==> config.mk <==
export PLATFORM = asap7
export DESIGN_NAME = next_pc_predict_flat
export DESIGN_NICKNAME = d
export VERILOG_FILES = /design/src/rtl/next_pc_predict_if.sv /design/src/rtl/next_pc_predict.sv /design/src/flat_wrapper.sv
export SDC_FILE = /design/constraint.sdc
export NUM_CORES = 1
export LEC_CHECK = 0
export BUFFER_PORTS_ARGS = -buffer_cell BUFx2_ASAP7_75t_R
export CAP_MARGIN = 30
export CORE_MARGIN = 3
export CORE_UTILIZATION = 40
export CORNER = BC
export DETAILED_ROUTE_END_ITERATION = 8
export HOLD_SLACK_MARGIN = 6.0
export PLACE_DENSITY = 0.62
export SLEW_MARGIN = 10
export SYNTH_ARGS = -nofsm -noshare
export SYNTH_HDL_FRONTEND = slang
export SYNTH_SLANG_ARGS = --single-unit
==> constraint.sdc <==
# times in ps, capacitances in fF
create_clock -name clk -period 598 [get_ports clk]
set_input_delay 29.9 -clock clk [delete_from_list [all_inputs] [get_ports clk]]
set_output_delay 29.9 -clock clk [all_outputs]
set_load 3 [all_outputs]
==> src/rtl/next_pc_predict_if.sv <==
// Fetch/resolve bus of the next-PC predictor: fetch-side outputs plus the
// EX-stage resolution record used to train the BTB and redirect fetch.
interface next_pc_predict_if #(
  parameter int ADDR_W = 32
);
  logic              stall;
  logic [ADDR_W-1:0] pc;
  logic              pred_taken;
  logic              res_valid;
  logic [ADDR_W-1:0] res_pc;
  logic              res_is_branch;
  logic              res_is_jump;
  logic              res_cond;
  logic [31:0]       res_imm;
  logic [25:0]       res_instr_index;
  logic              res_pred_taken;
  logic              flush;

  // Pipeline side: drives stall and resolutions, consumes pc/prediction/flush
  modport master (
    output stall, res_valid, res_pc, res_is_branch, res_is_jump, res_cond,
           res_imm, res_instr_index, res_pred_taken,
    input  pc, pred_taken, flush
  );

  // Predictor side
  modport slave (
    input  stall, res_valid, res_pc, res_is_branch, res_is_jump, res_cond,
           res_imm, res_instr_index, res_pred_taken,
    output pc, pred_taken, flush
  );
endinterface

==> src/rtl/next_pc_predict.sv <==
// Fetch-stage PC register with a direct-mapped BTB (2-bit counters plus a
// jump bit). EX resolutions train the BTB and redirect fetch on mispredict.
module next_pc_predict #(
  parameter int                ADDR_W      = 32,
  parameter int                BTB_ENTRIES = 16,
  parameter logic [ADDR_W-1:0] RESET_PC    = '0
) (
  input  logic             clk,
  input  logic             rst,
  next_pc_predict_if.slave bus
);
  localparam int IDX_W = $clog2(BTB_ENTRIES);
  localparam int TAG_W = ADDR_W - IDX_W - 2;

  // Saturating 2-bit direction counter step
  function automatic logic [1:0] sat_cnt(input logic [1:0] c, input logic up);
    if (up) return (c == 2'b11) ? c : c + 2'b01;
    else    return (c == 2'b00) ? c : c - 2'b01;
  endfunction

  logic [ADDR_W-1:0] r_pc;
  logic              r_valid [BTB_ENTRIES];
  logic [1:0]        r_cnt   [BTB_ENTRIES];
  logic              r_jmp   [BTB_ENTRIES];
  logic [TAG_W-1:0]  r_tag   [BTB_ENTRIES];
  logic [ADDR_W-1:0] r_tgt   [BTB_ENTRIES];

  // Fetch-side lookup on the current pc (pre-edge BTB contents)
  logic [IDX_W-1:0] w_f_idx;
  logic [TAG_W-1:0] w_f_tag;
  logic             w_f_hit;
  logic             w_pred;

  assign w_f_idx = r_pc[IDX_W+1:2];
  assign w_f_tag = r_pc[ADDR_W-1:IDX_W+2];
  assign w_f_hit = r_valid[w_f_idx] && (r_tag[w_f_idx] == w_f_tag);
  assign w_pred  = w_f_hit && (r_cnt[w_f_idx][1] || r_jmp[w_f_idx]);

  // Resolution-side target and direction
  logic        [ADDR_W-1:0] w_pc4;
  logic signed [ADDR_W-1:0] w_off;
  logic        [ADDR_W-1:0] w_br_tgt;
  logic        [ADDR_W-1:0] w_j_tgt;
  logic        [ADDR_W-1:0] w_act_tgt;
  logic                     w_act_taken;
  logic                     w_res_act;
  logic                     w_mispredict;

  assign w_pc4        = bus.res_pc + ADDR_W'(4);
  assign w_off        = ADDR_W'(signed'(bus.res_imm)) <<< 2;
  assign w_br_tgt     = w_pc4 + w_off;
  assign w_j_tgt      = {w_pc4[ADDR_W-1:28], bus.res_instr_index, 2'b00};
  assign w_act_taken  = bus.res_is_jump || (bus.res_is_branch && bus.res_cond);
  assign w_act_tgt    = bus.res_is_jump ? w_j_tgt : w_br_tgt;
  assign w_res_act    = bus.res_valid && (bus.res_is_branch || bus.res_is_jump);
  assign w_mispredict = w_res_act && (w_act_taken != bus.res_pred_taken);

  // BTB slot addressed by the resolved instruction
  logic [IDX_W-1:0] w_u_idx;
  logic [TAG_W-1:0] w_u_tag;
  logic             w_u_hit;
  logic             w_u_write;

  assign w_u_idx   = bus.res_pc[IDX_W+1:2];
  assign w_u_tag   = bus.res_pc[ADDR_W-1:IDX_W+2];
  assign w_u_hit   = r_valid[w_u_idx] && (r_tag[w_u_idx] == w_u_tag);
  // Target/tag written on jump hits and on taken allocations
  assign w_u_write = w_res_act && (w_u_hit ? bus.res_is_jump : w_act_taken);

  assign bus.pc         = r_pc;
  assign bus.pred_taken = w_pred;
  assign bus.flush      = w_mispredict && !rst;

  // PC register: reset > mispredict redirect > stall hold > BTB target > pc+4
  always_ff @(posedge clk) begin
    if (rst)
      r_pc <= RESET_PC;
    else if (w_mispredict)
      r_pc <= w_act_taken ? w_act_tgt : w_pc4;
    else if (!bus.stall)
      r_pc <= w_pred ? r_tgt[w_f_idx] : r_pc + ADDR_W'(4);
  end

  // BTB control state: valid bits and direction counters
  always_ff @(posedge clk) begin
    if (rst) begin
      for (int i = 0; i < BTB_ENTRIES; i++) begin
        r_valid[i] <= 1'b0;
        r_cnt[i]   <= 2'b01;
      end
    end else if (w_res_act) begin
      if (w_u_hit) begin
        if (bus.res_is_jump) r_cnt[w_u_idx] <= 2'b11;
        else                 r_cnt[w_u_idx] <= sat_cnt(r_cnt[w_u_idx], bus.res_cond);
      end else if (w_act_taken) begin
        r_valid[w_u_idx] <= 1'b1;
        r_cnt[w_u_idx]   <= bus.res_is_jump ? 2'b11 : 2'b10;
      end
    end
  end

  // BTB payload: tag, target and jump bit (only meaningful while valid)
  always_ff @(posedge clk) begin
    if (w_u_write) begin
      r_tag[w_u_idx] <= w_u_tag;
      r_tgt[w_u_idx] <= w_act_tgt;
      r_jmp[w_u_idx] <= bus.res_is_jump;
    end
  end
endmodule

==> src/flat_wrapper.sv <==
// flat-port wrapper written by rule: the top's interface ports become plain ports
module next_pc_predict_flat 
#(
  parameter int                ADDR_W      = 32,
  parameter int                BTB_ENTRIES = 16,
  parameter logic [ADDR_W-1:0] RESET_PC    = '0
)
  (clk, rst, bus_stall, bus_res_valid, bus_res_pc, bus_res_is_branch, bus_res_is_jump, bus_res_cond, bus_res_imm, bus_res_instr_index, bus_res_pred_taken, bus_pc, bus_pred_taken, bus_flush);
  next_pc_predict_if #(.ADDR_W(ADDR_W)) bus_i ();
  input  logic clk;
  input  logic rst;
  input wire logic [$bits(bus_i.stall)-1:0] bus_stall;
  input wire logic [$bits(bus_i.res_valid)-1:0] bus_res_valid;
  input wire logic [$bits(bus_i.res_pc)-1:0] bus_res_pc;
  input wire logic [$bits(bus_i.res_is_branch)-1:0] bus_res_is_branch;
  input wire logic [$bits(bus_i.res_is_jump)-1:0] bus_res_is_jump;
  input wire logic [$bits(bus_i.res_cond)-1:0] bus_res_cond;
  input wire logic [$bits(bus_i.res_imm)-1:0] bus_res_imm;
  input wire logic [$bits(bus_i.res_instr_index)-1:0] bus_res_instr_index;
  input wire logic [$bits(bus_i.res_pred_taken)-1:0] bus_res_pred_taken;
  output wire logic [$bits(bus_i.pc)-1:0] bus_pc;
  output wire logic [$bits(bus_i.pred_taken)-1:0] bus_pred_taken;
  output wire logic [$bits(bus_i.flush)-1:0] bus_flush;
  assign bus_i.stall = bus_stall;
  assign bus_i.res_valid = bus_res_valid;
  assign bus_i.res_pc = bus_res_pc;
  assign bus_i.res_is_branch = bus_res_is_branch;
  assign bus_i.res_is_jump = bus_res_is_jump;
  assign bus_i.res_cond = bus_res_cond;
  assign bus_i.res_imm = bus_res_imm;
  assign bus_i.res_instr_index = bus_res_instr_index;
  assign bus_i.res_pred_taken = bus_res_pred_taken;
  assign bus_pc = bus_i.pc;
  assign bus_pred_taken = bus_i.pred_taken;
  assign bus_flush = bus_i.flush;
  next_pc_predict #(.ADDR_W(ADDR_W), .BTB_ENTRIES(BTB_ENTRIES), .RESET_PC(RESET_PC)) u_core (.clk(clk), .rst(rst), .bus(bus_i));
endmodule
# After elaboration in Yosys (flattened, before gate mapping)
# Memory sizes are Yosys's and may differ from the RTL's. A register that Yosys moved wholly into a read port is not among the register bits.
# Cells that the tools add are included.
# Widths: inputs -> output; s select.
[totals]
regBits = 32
mem_count = 5
out_inout_bits = 34
in_bits = 98
mem_bits_rw = 992
[classes]
n_bitwise = 2
mux = 51
reduce_logical = 15
add_sub_neg = 5
n_eq_ne = 5
[memory_table]
columns = ["name", "words", "word_bits", "read_ports", "rd_ports_with_merged_regs", "write_ports", "line", "text"]
rows = [
  ["u_core.r_tgt", 16, 32, 1, 1, 1, "next_pc_predict.sv:26", "logic [ADDR_W-1:0] r_tgt [BTB_ENTRIES];"],
  ["u_core.r_tag", 16, 26, 2, 1, 1, "next_pc_predict.sv:25", "logic [TAG_W-1:0] r_tag [BTB_ENTRIES];"],
  ["u_core.r_cnt", 16, 2, 2, 1, 16, "next_pc_predict.sv:23", "logic [1:0] r_cnt [BTB_ENTRIES];"],
  ["u_core.r_jmp", 16, 1, 1, 1, 1, "next_pc_predict.sv:24", "logic r_jmp [BTB_ENTRIES];"],
  ["u_core.r_valid", 16, 1, 2, 1, 16, "next_pc_predict.sv:22", "logic r_valid [BTB_ENTRIES];"],
]
[op_table]
columns = ["op", "count"]
rows = [
  ["$mux 32", 5],
  ["$add 32x3->32 const B", 2],
  ["$eq 26x26->1", 2],
  ["$mux 4", 12],
  ["$add 32x32->32", 1],
  ["$mux 1", 24],
  ["$mux 2", 10],
  ["$logic_and 1x1->1", 8],
  ["$logic_or 1x1->1", 3],
  ["$add 2x1->2 const B", 1],
  ["$eq 2x2->1 const B", 1],
  ["$logic_not 2->1", 1],
  ["$ne 2x1->1 const B", 1],
  ["$or 1x1->1", 2],
  ["$reduce_or 2->1", 1],
  ["$sub 2x1->2 const B", 1],
  ["$logic_not 1->1", 1],
  ["$ne 1x1->1", 1],
  ["$reduce_or 1->1", 1],
]

# Depth between registers and ports, before layout
# Gate-level depths: netlist of run 1.
# An unclocked memory read counts as a cell.
[logic_depth]
ltp_word = 11
mapped_depth = 20
depth_no_buf = 16

# Worst setup path after synthesis of run 1
# Ideal clock, no wire load.
[synth_timing]
path_kind = "input-to-reg"
start = "input port bus_res_pc[3]"
end = "memory u_core.r_tgt[1][27]"
setup_slack_ps = 134.4
required_time_ps = 582.9
path_stages = 20
n_path_buf = 5
arrival_time_ps = 448.6
path_cell_list = "BUFx6f > BUFx3 > BUFx3 > NAND2x2 > BUFx2 > NAND2x1 > FAx1 > INVx1 > FAx1 > OR2x2 > AO221x1 > AOI211x1 > OA31x2 > AO22x1 > AO21x2 > AOI21x1 > XNOR2x2 > AO21x2 > BUFx3 > OA21x2"
[synth_between]
elab_chain_len = 7
[synth_lines]
columns = ["item", "line", "text"]
rows = [
  ["start, declared", "flat_wrapper.sv:14", "input wire logic [$bits(bus_i.res_pc)-1:0] bus_res_pc;"],
  ["branches (longest 7 deep; another with $add 32x3->32)", "-", ""],
  ["end, declared", "next_pc_predict.sv:26", ""],
]
# Several ways; the timed one is not identified.

==> results of run 1 <==
==> through the flow <==
| step | worst slack [ps] | instances |
|---|---|---|
| floorplan | 134 | 7264 |
| detailed placement | 58.5 | 7332 |
| global placement | 61.3 | 7332 |
| finish | 30.9 | 7564 |
| global route | 20.4 | 7564 |
| CTS | 33.4 | 7562 |
==> placed cells by master, fill, tap and decap left out, types with 73 or more instances in the layout <==
| cell | n |
|---|---|
| XNOR2x2 | 79 |
| OR3x1 | 327 |
| OA211x2 | 669 |
| OAI21x1 | 79 |
| DFFHQNx1 | 1024 |
| NAND2x1 | 1414 |
| BUFx6f | 73 |
| AND3x1 | 175 |
| NOR2x1 | 259 |
| AOI21x1 | 79 |
| INVx1 | 654 |
| BUFx3 | 120 |
| OA21x2 | 810 |
| BUFx2 | 263 |
| AND2x2 | 121 |
| AO21x1 | 372 |
==> how the worst max path moves through the flow <==
stage / endpoint / slack (ps) / cells past startpoint
after CTS: bus_pred_taken / 33 / 12
after global placement: u_core.r_tgt[8][26] / 61 / 13
after detailed placement: u_core.r_tgt[8][26] / 58 / 13
final: bus_pred_taken / 31 / 10
after global routing: bus_pred_taken / 20 / 12
after floorplan: u_core.r_tgt[1][27] / 134 / 20
==> state kept, by name, summed over array words and instances (netlist names), named ones only <==
| register | flops |
|---|---|
| u_core.bus.pc | 32 |
| u_core.r_cnt | 32 |
| u_core.r_jmp | 16 |
| u_core.r_tag | 416 |
| u_core.r_tgt | 512 |
| u_core.r_valid | 16 |
==> cells by family after synthesis <==
kind of cell / Yosys count / share of synthesized area
flops: 1028 / 0.340
xor+xnor: 99 / 0.0180
buf+inv: 1347 / 0.0956
simple gates: 2521 / 0.257
fa+ha+maj: 21 / 0.00329
compound gates: 2248 / 0.286
==> metal layers <==
| metal | track usage | part of all wire |
|---|---|---|
| M2 | 0.234 | 0.37 |
| M3 | 0.220 | 0.50 |
| M4 | 0.0244 | 0.10 |
| M5 | 0.0203 | 0.030 |
| M6 | 0 | 0.00028 |
| M7 | 0 | 0 |
==> area by class of cell <==
type,instances,area (um^2),share of cell area
clock buffers,84,29.3,0.0321
clock inverters,15,3.51,0.00385
inverters,661,29.0,0.0318
multi-input cells,4889,497,0.545
flip-flops and latches,1028,300,0.329
well taps,431,12.6,0.0138
repair buffers,456,41.3,0.0452
==> what timing repair did <==
action	CTS	global route
hold buffers	131	0
resized for setup	0	0
endpoints found under the setup margin	0	0
endpoints found under the hold margin	434	0
==> worst register-to-register path, delay by kind of cell, from the launching register on <==
kind	cells	stage delay, ps
AO/OA/AOI/OAI	6	248
AND/OR/NAND/NOR	3	86
buffers and inverters	4	84
flip-flops	1	59
XOR/XNOR	1	25
==> power groups by stage <==
| stage | Clock (W) | Sequential [W] | Combinational (W) |
|---|---|---|---|
| 3_3_place_gp | 0 | 0.00417 | 0.00268 |
| 2_1_floorplan | 0 | 0.00411 | 0.00246 |
| 6_report | 0.00252 | 0.00408 | 0.00277 |
| 5_1_grt | 0.00260 | 0.00411 | 0.00287 |
| 4_1_cts | 0.00253 | 0.00409 | 0.00274 |
| 3_5_place_dp | 0 | 0.00417 | 0.00270 |
==> flow_metrics.py, run 1 <==
metrics = {
    "run_status": {
        "outcome": "complete, but fails checks",
        "violations": "max-slew violations",
    },
    "timing": {
        "fin_crit_ps": 567,
        "hold_viol": 0,
        "rsz0062_at_grt": "false",
        "slew_headroom": -0.0733,
        "whs_ps": 19.0,
        "worst_pin_slew_ps": 343,
        "setup_viol": 0,
        "fin_skew_ps": 12.9,
        "fmax_mhz": 1760,
        "fin_setup_tns_ps": 0,
        "fin_crit_sh": 0.948,
        "drv_slew": 44,
    },
    "synth": {
        "synth_seq_area_share": 0.340,
        "synth_top_area_share": 0.340,
        "synth_most_common_cell": "NAND2x1",
        "mappedNetlistArea_um2": 881,
        "synth_flop_cell": "DFFHQNx1",
        "yosys-top-cells-area": "DFFHQNx1 (34%), NAND2x1 (14%), OA21x2 (9.4%)",
        "ys_warn_count": 1,
        "synth_nets": 7364,
        "async_reset_ff_frac": 0,
        "synth_cell_type_count": 51,
        "synth_common_cells": "NAND2x1 (1415), DFFHQNx1 (1028), OA21x2 (810), OA211x2 (669), INVx1 (659)",
        "yosysTopAreaCell": "DFFHQNx1",
        "synth-seq-cells": 1028,
        "synthCells": 7264,
        "postSynthAreaPerCell_um2": 0.121,
    },
    "drt": {
        "wl_per_cell_um": 3.35,
        "dr_wl_m4_mm": 2.60,
        "wirelength_mm": 25.3,
        "drt-m2-wl_mm": 9.38,
        "drt_iter0_drc": 1584,
        "viasPerCell": 8.79,
        "route.detailed.drc": 0,
        "dr_wl_m3_mm": 12.6,
        "firstDrtPassIters": 4,
        "ant_nets": 0,
        "vias": 66500,
    },
    "pwr": {
        "pwr-share-comb": 0.295,
        "power_w": 0.00937,
        "peakVddDrop_v": 0.00419,
        "power.leakage_nw": 593,
        "cellInternalPower_w": 0.00663,
        "power_frac_clock": 0.269,
        "switching_share": 0.292,
        "seqPwrFrac": 0.436,
        "power_density_mw_per_mm2": 10300,
        "switchingPower_w": 0.00274,
    },
    "critical_path": {
        "reg2reg_to": "u_core.bus.pc[27]",
        "cpPeakStageDelay_ps": 74,
        "cp_slowest_cell": "OA211x2",
        "critical_path.top_delay_family": "compound AO/OA/AOI/OAI gates",
        "crit_arrival_ps": 537,
        "cp-end-kind": "output pin",
        "required_ps": 568,
        "path_class": "flip-flop to output pin",
        "critPathBufInv": 3,
        "r2r_setup_slack_ps": 88,
        "path_cells": "BUFx6f > OA211x2 > OR3x1 > OA211x2 > AO21x1 > XNOR2x2 > AND4x1 > AND4x2 > BUFx6f > BUFx2",
        "r2r_cells": 14,
        "crit_fanout": 41,
        "cp-start-kind": "flip-flop",
    },
    "final_layout": {
        "design_area_um2": 913,
        "nFillCells": 10500,
        "diodes": 0,
        "drive_above_1_share": 0.345,
        "area_delta_synth_final_pct": 3.63,
        "final_nets": 7189,
        "fin_util": 0.419,
    },
    "global_route": {
        "grt_first_pass_wirelength_mm": 35.6,
        "grt_pass1_vias": 56200,
        "grt_max_degree": 127,
        "grt_usage": 0.103,
        "grt_overflow": 0,
    },
    "place": {
        "placed_cell_area_um2": 870,
        "gp_congestion": 0.606,
        "port_buffers": 129,
        "hpwl_mm": 16.7,
    },
    "worst_hold_path": {
        "hold_depth": 5,
        "hp-class": "primary input to flip-flop",
        "whs_endpoint": "u_core.r_tag[12][10]",
        "min-delay-start": "bus_res_pc[16]",
    },
    "die": {
        "core_area_mm2": 0.00218,
        "fp.dieArea_mm2": 0.00280,
        "core.rowCount": 172,
        "start_util": 0.405,
        "die_w_um": 52.9,
        "ios": 132,
        "die_h_um": 52.9,
    },
    "clock_tree": {
        "clkSlewWorstSetupHoldPaths_ps": 17,
        "tritoncts": "done",
        "cts.sinks": 1028,
        "cts_made_buffers": 53,
        "clockBufferDepth": 3,
        "clkLatencyLatePin_ps": 86,
        "cts_setup_buffers": 0,
        "h-tree-depth": 2,
        "root_buffer": "BUFx16f",
    },
    "run": {
        "cap_violations": 0,
    },
}
Note: power is estimated with default switching activity, not from simulation.
==> inputs of run 2 (changes only) <==
==> constraint.sdc (replaced) <==
# times in ps, capacitances in fF
create_clock -name clk -period 660 [get_ports clk]
set_input_delay 33 -clock clk [delete_from_list [all_inputs] [get_ports clk]]
set_output_delay 33 -clock clk [all_outputs]
set_load 3 [all_outputs]
==> run 2 against run 1 <==
Effect of this change:
- the run now ends clean
- sequential power shrank 9.3%
- worst setup slack better by 36 ps
- first-iteration DRC count grew 6.3%
- count of clock-buffer cells in the layout grew 2
- die area is the same
- critical path type unchanged
- largest power group unchanged
==> flow_metrics.py, run 2 (synthesis results as in run 1) <==
metrics = {
    "run_status": {
        "outcome": "complete, no violations",
    },
    "die": {
        "start_util": 0.405,
        "ios": 132,
        "die_w_um": 52.9,
        "fp.dieArea_mm2": 0.00280,
        "core.rowCount": 172,
        "die_h_um": 52.9,
        "core_area_mm2": 0.00218,
    },
    "drt": {
        "firstDrtPassIters": 4,
        "route.detailed.drc": 0,
        "viasPerCell": 8.81,
        "ant_nets": 0,
        "drt_iter0_drc": 1684,
        "wl_per_cell_um": 3.36,
        "vias": 66200,
        "wirelength_mm": 25.3,
    },
    "place": {
        "gp_congestion": 0.603,
        "port_buffers": 129,
        "hpwl_mm": 16.3,
        "placed_cell_area_um2": 867,
    },
    "critical_path": {
        "critical_path.top_delay_family": "buffers and inverters",
        "r2r_setup_slack_ps": 89,
        "path_cells": "BUFx24 > BUFx24 > OA211x2 > OR3x1 > OA211x2 > AO21x1 > XNOR2x2 > AND4x1 > AND4x2 > BUFx12f > BUFx2",
        "cp_slowest_cell": "DFFHQNx3",
        "path_class": "flip-flop to output pin",
        "r2r_cells": 16,
        "cpPeakStageDelay_ps": 61,
        "crit_fanout": 66,
        "reg2reg_to": "u_core.bus.pc[27]",
        "required_ps": 627,
        "cp-start-kind": "flip-flop",
        "cp-end-kind": "output pin",
        "crit_arrival_ps": 560,
        "critPathBufInv": 4,
    },
    "clock_tree": {
        "cts_made_buffers": 53,
        "clkLatencyLatePin_ps": 85,
        "clkSlewWorstSetupHoldPaths_ps": 15,
        "cts.sinks": 1028,
        "h-tree-depth": 2,
        "root_buffer": "BUFx16f",
        "clockBufferDepth": 3,
        "tritoncts": "done",
    },
    "global_route": {
        "grt_first_pass_wirelength_mm": 35.4,
        "grt_pass1_vias": 55600,
        "grt_max_degree": 164,
        "grt_overflow": 0,
        "grt_usage": 0.103,
    },
    "final_layout": {
        "multiInputGateArea_um2": 497,
        "largestRegisters": "u_core.r_tgt: 512 flops, u_core.r_tag: 416 flops",
        "design_area_um2": 909,
        "largest_reg_flops": 512,
        "area_delta_synth_final_pct": 3.22,
        "final_nets": 7145,
        "nFillCells": 10600,
        "mostFrequentLayoutCells": "NAND2x1 (1414), DFFHQNx1 (1024), OA21x2 (810)",
        "drive_above_1_share": 0.341,
        "top_register": "u_core.r_tgt",
        "register_area_um2": 300,
        "final_common_cell": "NAND2x1",
        "diodes": 0,
    },
    "worst_hold_path": {
        "whs_endpoint": "u_core.r_tag[2][22]",
        "hp-class": "primary input to flip-flop",
        "min-delay-start": "bus_res_pc[28]",
        "hold_depth": 4,
    },
    "timing": {
        "fin_setup_tns_ps": 0,
        "hold_viol": 0,
        "fin_crit_sh": 0.898,
        "setup_viol": 0,
        "drv_slew": 0,
        "worst_pin_slew_ps": 255,
        "rsz0062_at_grt": "false",
        "fin_skew_ps": 13.7,
        "fmax_mhz": 1690,
        "slew_headroom": 0.204,
        "fin_crit_ps": 593,
    },
    "pwr": {
        "power_w": 0.00844,
        "peakVddDrop_v": 0.00403,
        "power.leakage_nw": 591,
        "power_density_mw_per_mm2": 9280,
    },
    "run": {
        "cap_violations": 0,
    },
}
run 2: changes by cell type in the layout (fill, tap and decap cells not counted), sizes merged:
cell,delta
CKINVDC,-1
BUF,-42
run 2: metrics by stage:
| stage | worst slack [ps] | hold slack (ps) | utilization | cells |
|---|---|---|---|---|
| 2_1_floorplan | 193 | 34.7 | - | 7264 |
| 3_3_place_gp | 88.3 | 35.6 | 0.398 | 7297 |
| 3_5_place_dp | 85.1 | 36.0 | 0.398 | 7299 |
| 4_1_cts | 75.6 | 6.09 | 0.417 | 7511 |
| 5_1_grt | 72.5 | 16.0 | 0.418 | 7521 |
| 6_report | 67.1 | 18.9 | 0.418 | 7521 |
run 2: cell type report:
cell class | instances | share of cell area
repair buffers | 412 | 0.0426
inverters | 661 | 0.0320
clock buffers | 86 | 0.0318
multi-input cells | 4889 | 0.547
flip-flops and latches | 1028 | 0.330
well taps | 431 | 0.0138
clock inverters | 14 | 0.00319
run 2: repair_timing:
| item | 4_1_cts | 5_1_grt |
|---|---|---|
| setup endpoints to repair | 0 | 1 |
| resized for setup | 0 | 2 |
| endpoints found under the hold margin | 357 | 0 |
| hold buffers | 112 | 0 |
| setup buffers | 0 | 6 |
run 2: worst max path at each step:
| stage | from | end | slack (ps) | cells past startpoint |
|---|---|---|---|---|
| after floorplan | bus_res_pc[3] | u_core.r_tgt[1][27] | 193 | 20 |
| after detailed placement | bus_res_pc[2] | u_core.r_tgt[8][23] | 85 | 17 |
| after global routing | flip-flop | bus_pred_taken | 72 | 11 |
| after CTS | flip-flop | bus_pred_taken | 76 | 10 |
| after global placement | bus_res_pc[2] | u_core.r_tgt[8][23] | 88 | 17 |
| final | flip-flop | bus_pred_taken | 67 | 11 |
run 2: worst reg2reg max path: stages, from the launching register on:
cell and delay, ps:
DFFHQNx3 61, BUFx24 37, BUFx24 53, OA211x2 105, OR3x1 21, OA211x2 26, AO21x1 23, XNOR2x2 25
AND4x1 27, AND4x2 40, BUFx3 24, BUFx6f 17, OAI21x1 38, AO21x1 23, BUFx2 14, AOI221x1 10
BUFx2 19
run 2: where the power goes:
group	total (W)	internal [W]	switching, W
Clock	0.00224	0.00133	0.000914
Sequential	0.00370	0.00325	0.000453
Combinational	0.00250	0.00140	0.00109
Total	0.00844	0.00598	0.00246
run 2: per-layer routing:
metal | global-route usage | wire, um | up-vias
M1 | - | - | 24100
M2 | 0.235 | 9270 | 37400
M3 | 0.219 | 12500 | 4318
M4 | 0.0211 | 2630 | 387
M5 | 0.0225 | 825 | 2
M6 | 0 | 0 | 0
M7 | 0 | 0 | -
==> inputs of run 3 (changes only) <==
==> constraint.sdc (replaced) <==
# times in ps, capacitances in fF
create_clock -name clk -period 650 [get_ports clk]
set_input_delay 32.5 -clock clk [delete_from_list [all_inputs] [get_ports clk]]
set_output_delay 32.5 -clock clk [all_outputs]
set_load 3 [all_outputs]
==> run 3 against run 2 <==
Effect of this change:
- combinational power about the same
- final cell count up 0.21%
- die area is the same
- flip-flop and latch count unchanged
- cell area hardly changed
- wire length grew 0.60%
- critical endpoint unchanged
==> flow_metrics.py, run 3 (synthesis results as in run 1) <==
metrics = {
    "run_status": {
        "outcome": "complete, no violations",
    },
    "place": {
        "port_buffers": 129,
        "post-place-cells": 7328,
        "gp_congestion": 0.601,
        "hpwl_mm": 16.5,
    },
    "critical_path": {
        "crit_path_end": "bus_pred_taken",
        "r2r_cells": 15,
        "crit_fanout": 32,
        "cp-start-kind": "flip-flop",
        "path_class": "flip-flop to output pin",
        "r2r_setup_slack_ps": 87,
        "crit_arrival_ps": 590,
        "required_ps": 618,
        "reg2reg_to": "u_core.bus.pc[27]",
        "cp-end-kind": "output pin",
    },
    "clock_tree": {
        "root_buffer": "BUFx16f",
        "clockBufferDepth": 3,
        "cts_resized": 0,
        "clkSlewWorstSetupHoldPaths_ps": 18,
        "clkLatencyLatePin_ps": 86,
        "cts.sinks": 1028,
        "cts_made_buffers": 54,
        "h-tree-depth": 2,
        "tritoncts": "done",
    },
    "final_layout": {
        "largestRegisters": "u_core.r_tgt: 512 flops, u_core.r_tag: 416 flops",
        "largest_reg_flops": 512,
        "final_nets": 7161,
        "top_register": "u_core.r_tgt",
        "area_delta_synth_final_pct": 3.28,
        "fin_util": 0.418,
        "drive_above_1_share": 0.342,
        "nFillCells": 10400,
        "mostFrequentLayoutCells": "NAND2x1 (1414), DFFHQNx1 (1024), OA21x2 (810)",
        "final_cells": 7537,
        "diodes": 0,
        "final_common_cell": "NAND2x1",
    },
    "timing": {
        "fin_skew_ps": 13.2,
        "setup_viol": 0,
        "rsz0062_at_grt": "false",
        "worst_pin_slew_ps": 254,
        "slew_headroom": 0.207,
        "fmax_mhz": 1610,
        "fin_crit_sh": 0.958,
        "fin_setup_tns_ps": 0,
        "hold_viol": 0,
        "fin_crit_ps": 623,
        "drv_slew": 0,
    },
    "pwr": {
        "peakVddDrop_v": 0.00418,
        "power.leakage_nw": 590,
        "power_w": 0.00860,
        "power_density_mw_per_mm2": 9460,
    },
    "global_route": {
        "grt_pass1_vias": 55500,
        "grt_first_pass_wirelength_mm": 35.7,
        "grt_usage": 0.104,
        "grt_max_degree": 113,
        "grt_overflow": 0,
    },
    "drt": {
        "firstDrtPassIters": 4,
        "vias": 66400,
        "dr_wl_m4_mm": 2.77,
        "viasPerCell": 8.80,
        "wl_per_cell_um": 3.37,
        "ant_nets": 0,
        "dr_wl_m3_mm": 12.4,
        "wirelength_mm": 25.4,
        "drt_iter0_drc": 1568,
        "route.detailed.drc": 0,
        "drt-m2-wl_mm": 9.40,
    },
    "worst_hold_path": {
        "hp-class": "primary input to flip-flop",
        "hold_depth": 4,
        "min-delay-start": "bus_res_instr_index[7]",
    },
    "die": {
        "core.rowCount": 172,
        "die_h_um": 52.9,
        "ios": 132,
        "fp.dieArea_mm2": 0.00280,
        "die_w_um": 52.9,
        "start_util": 0.405,
        "core_area_mm2": 0.00218,
    },
    "run": {
        "cap_violations": 0,
    },
}
run 3: repair_timing:
action / CTS / global route
endpoints found under the setup margin: 0 / 0
hold buffers: 107 / 0
endpoints found under the hold margin: 362 / 0
setup buffers: 0 / 0
run 3: worst min-delay path by stage:
stage / to / slack (ps)
final: u_core.r_tgt[0][9] / 18
after global routing: u_core.r_tag[14][6] / 14
after CTS: u_core.r_tag[11][4] / 6
after detailed placement: u_core.r_tgt[10][25] / 36
after global placement: u_core.r_tgt[10][25] / 36
after floorplan: u_core.r_tgt[12][25] / 35
run 3: metal layers:
| layer | track usage | part of all wire | vias up |
|---|---|---|---|
| M1 | - | - | 24100 |
| M2 | 0.239 | 0.37 | 37400 |
| M3 | 0.215 | 0.49 | 4362 |
| M4 | 0.0255 | 0.11 | 424 |
| M5 | 0.0232 | 0.034 | 2 |
| M6 | 0 | 0.000039 | 0 |
| M7 | 0 | 0 | - |
run 3: area by class of cell:
type / count / area (um^2) / area share
multi-input cells: 4889 / 497 / 0.546
repair buffers: 427 / 38.4 / 0.0422
well taps: 431 / 12.6 / 0.0138
inverters: 661 / 29.0 / 0.0319
flip-flops and latches: 1028 / 300 / 0.330
clock buffers: 89 / 29.8 / 0.0328
clock inverters: 12 / 2.80 / 0.00308
run 3: through the flow:
stage / setup WS [ps] / hold WS [ps] / instance area [um^2]
floorplan: 184 / 34.7 / 881
global placement: 75.4 / 35.7 / 868
detailed placement: 72.7 / 36.1 / 869
CTS: 31.0 / 6.11 / 909
global route: 16.6 / 14.3 / 910
finish: 27.4 / 18.4 / 910
run 3: worst max-delay path: stages, from the launching register on:
cell and delay (ps):
DFFHQNx3 83, BUFx3 45, BUFx3 32, OA211x2 33, OR3x1 20, OA211x2 26, AO21x1 24, XNOR2x2 24
AND4x1 28, AND4x2 51, BUFx6f 31, BUFx2 27
run 3: power breakdown:
part / internal (W) / switching (W)
Sequential: 0.00330 / 0.000462
Combinational: 0.00142 / 0.00111
Clock: 0.00139 / 0.000927
Total: 0.00611 / 0.00250
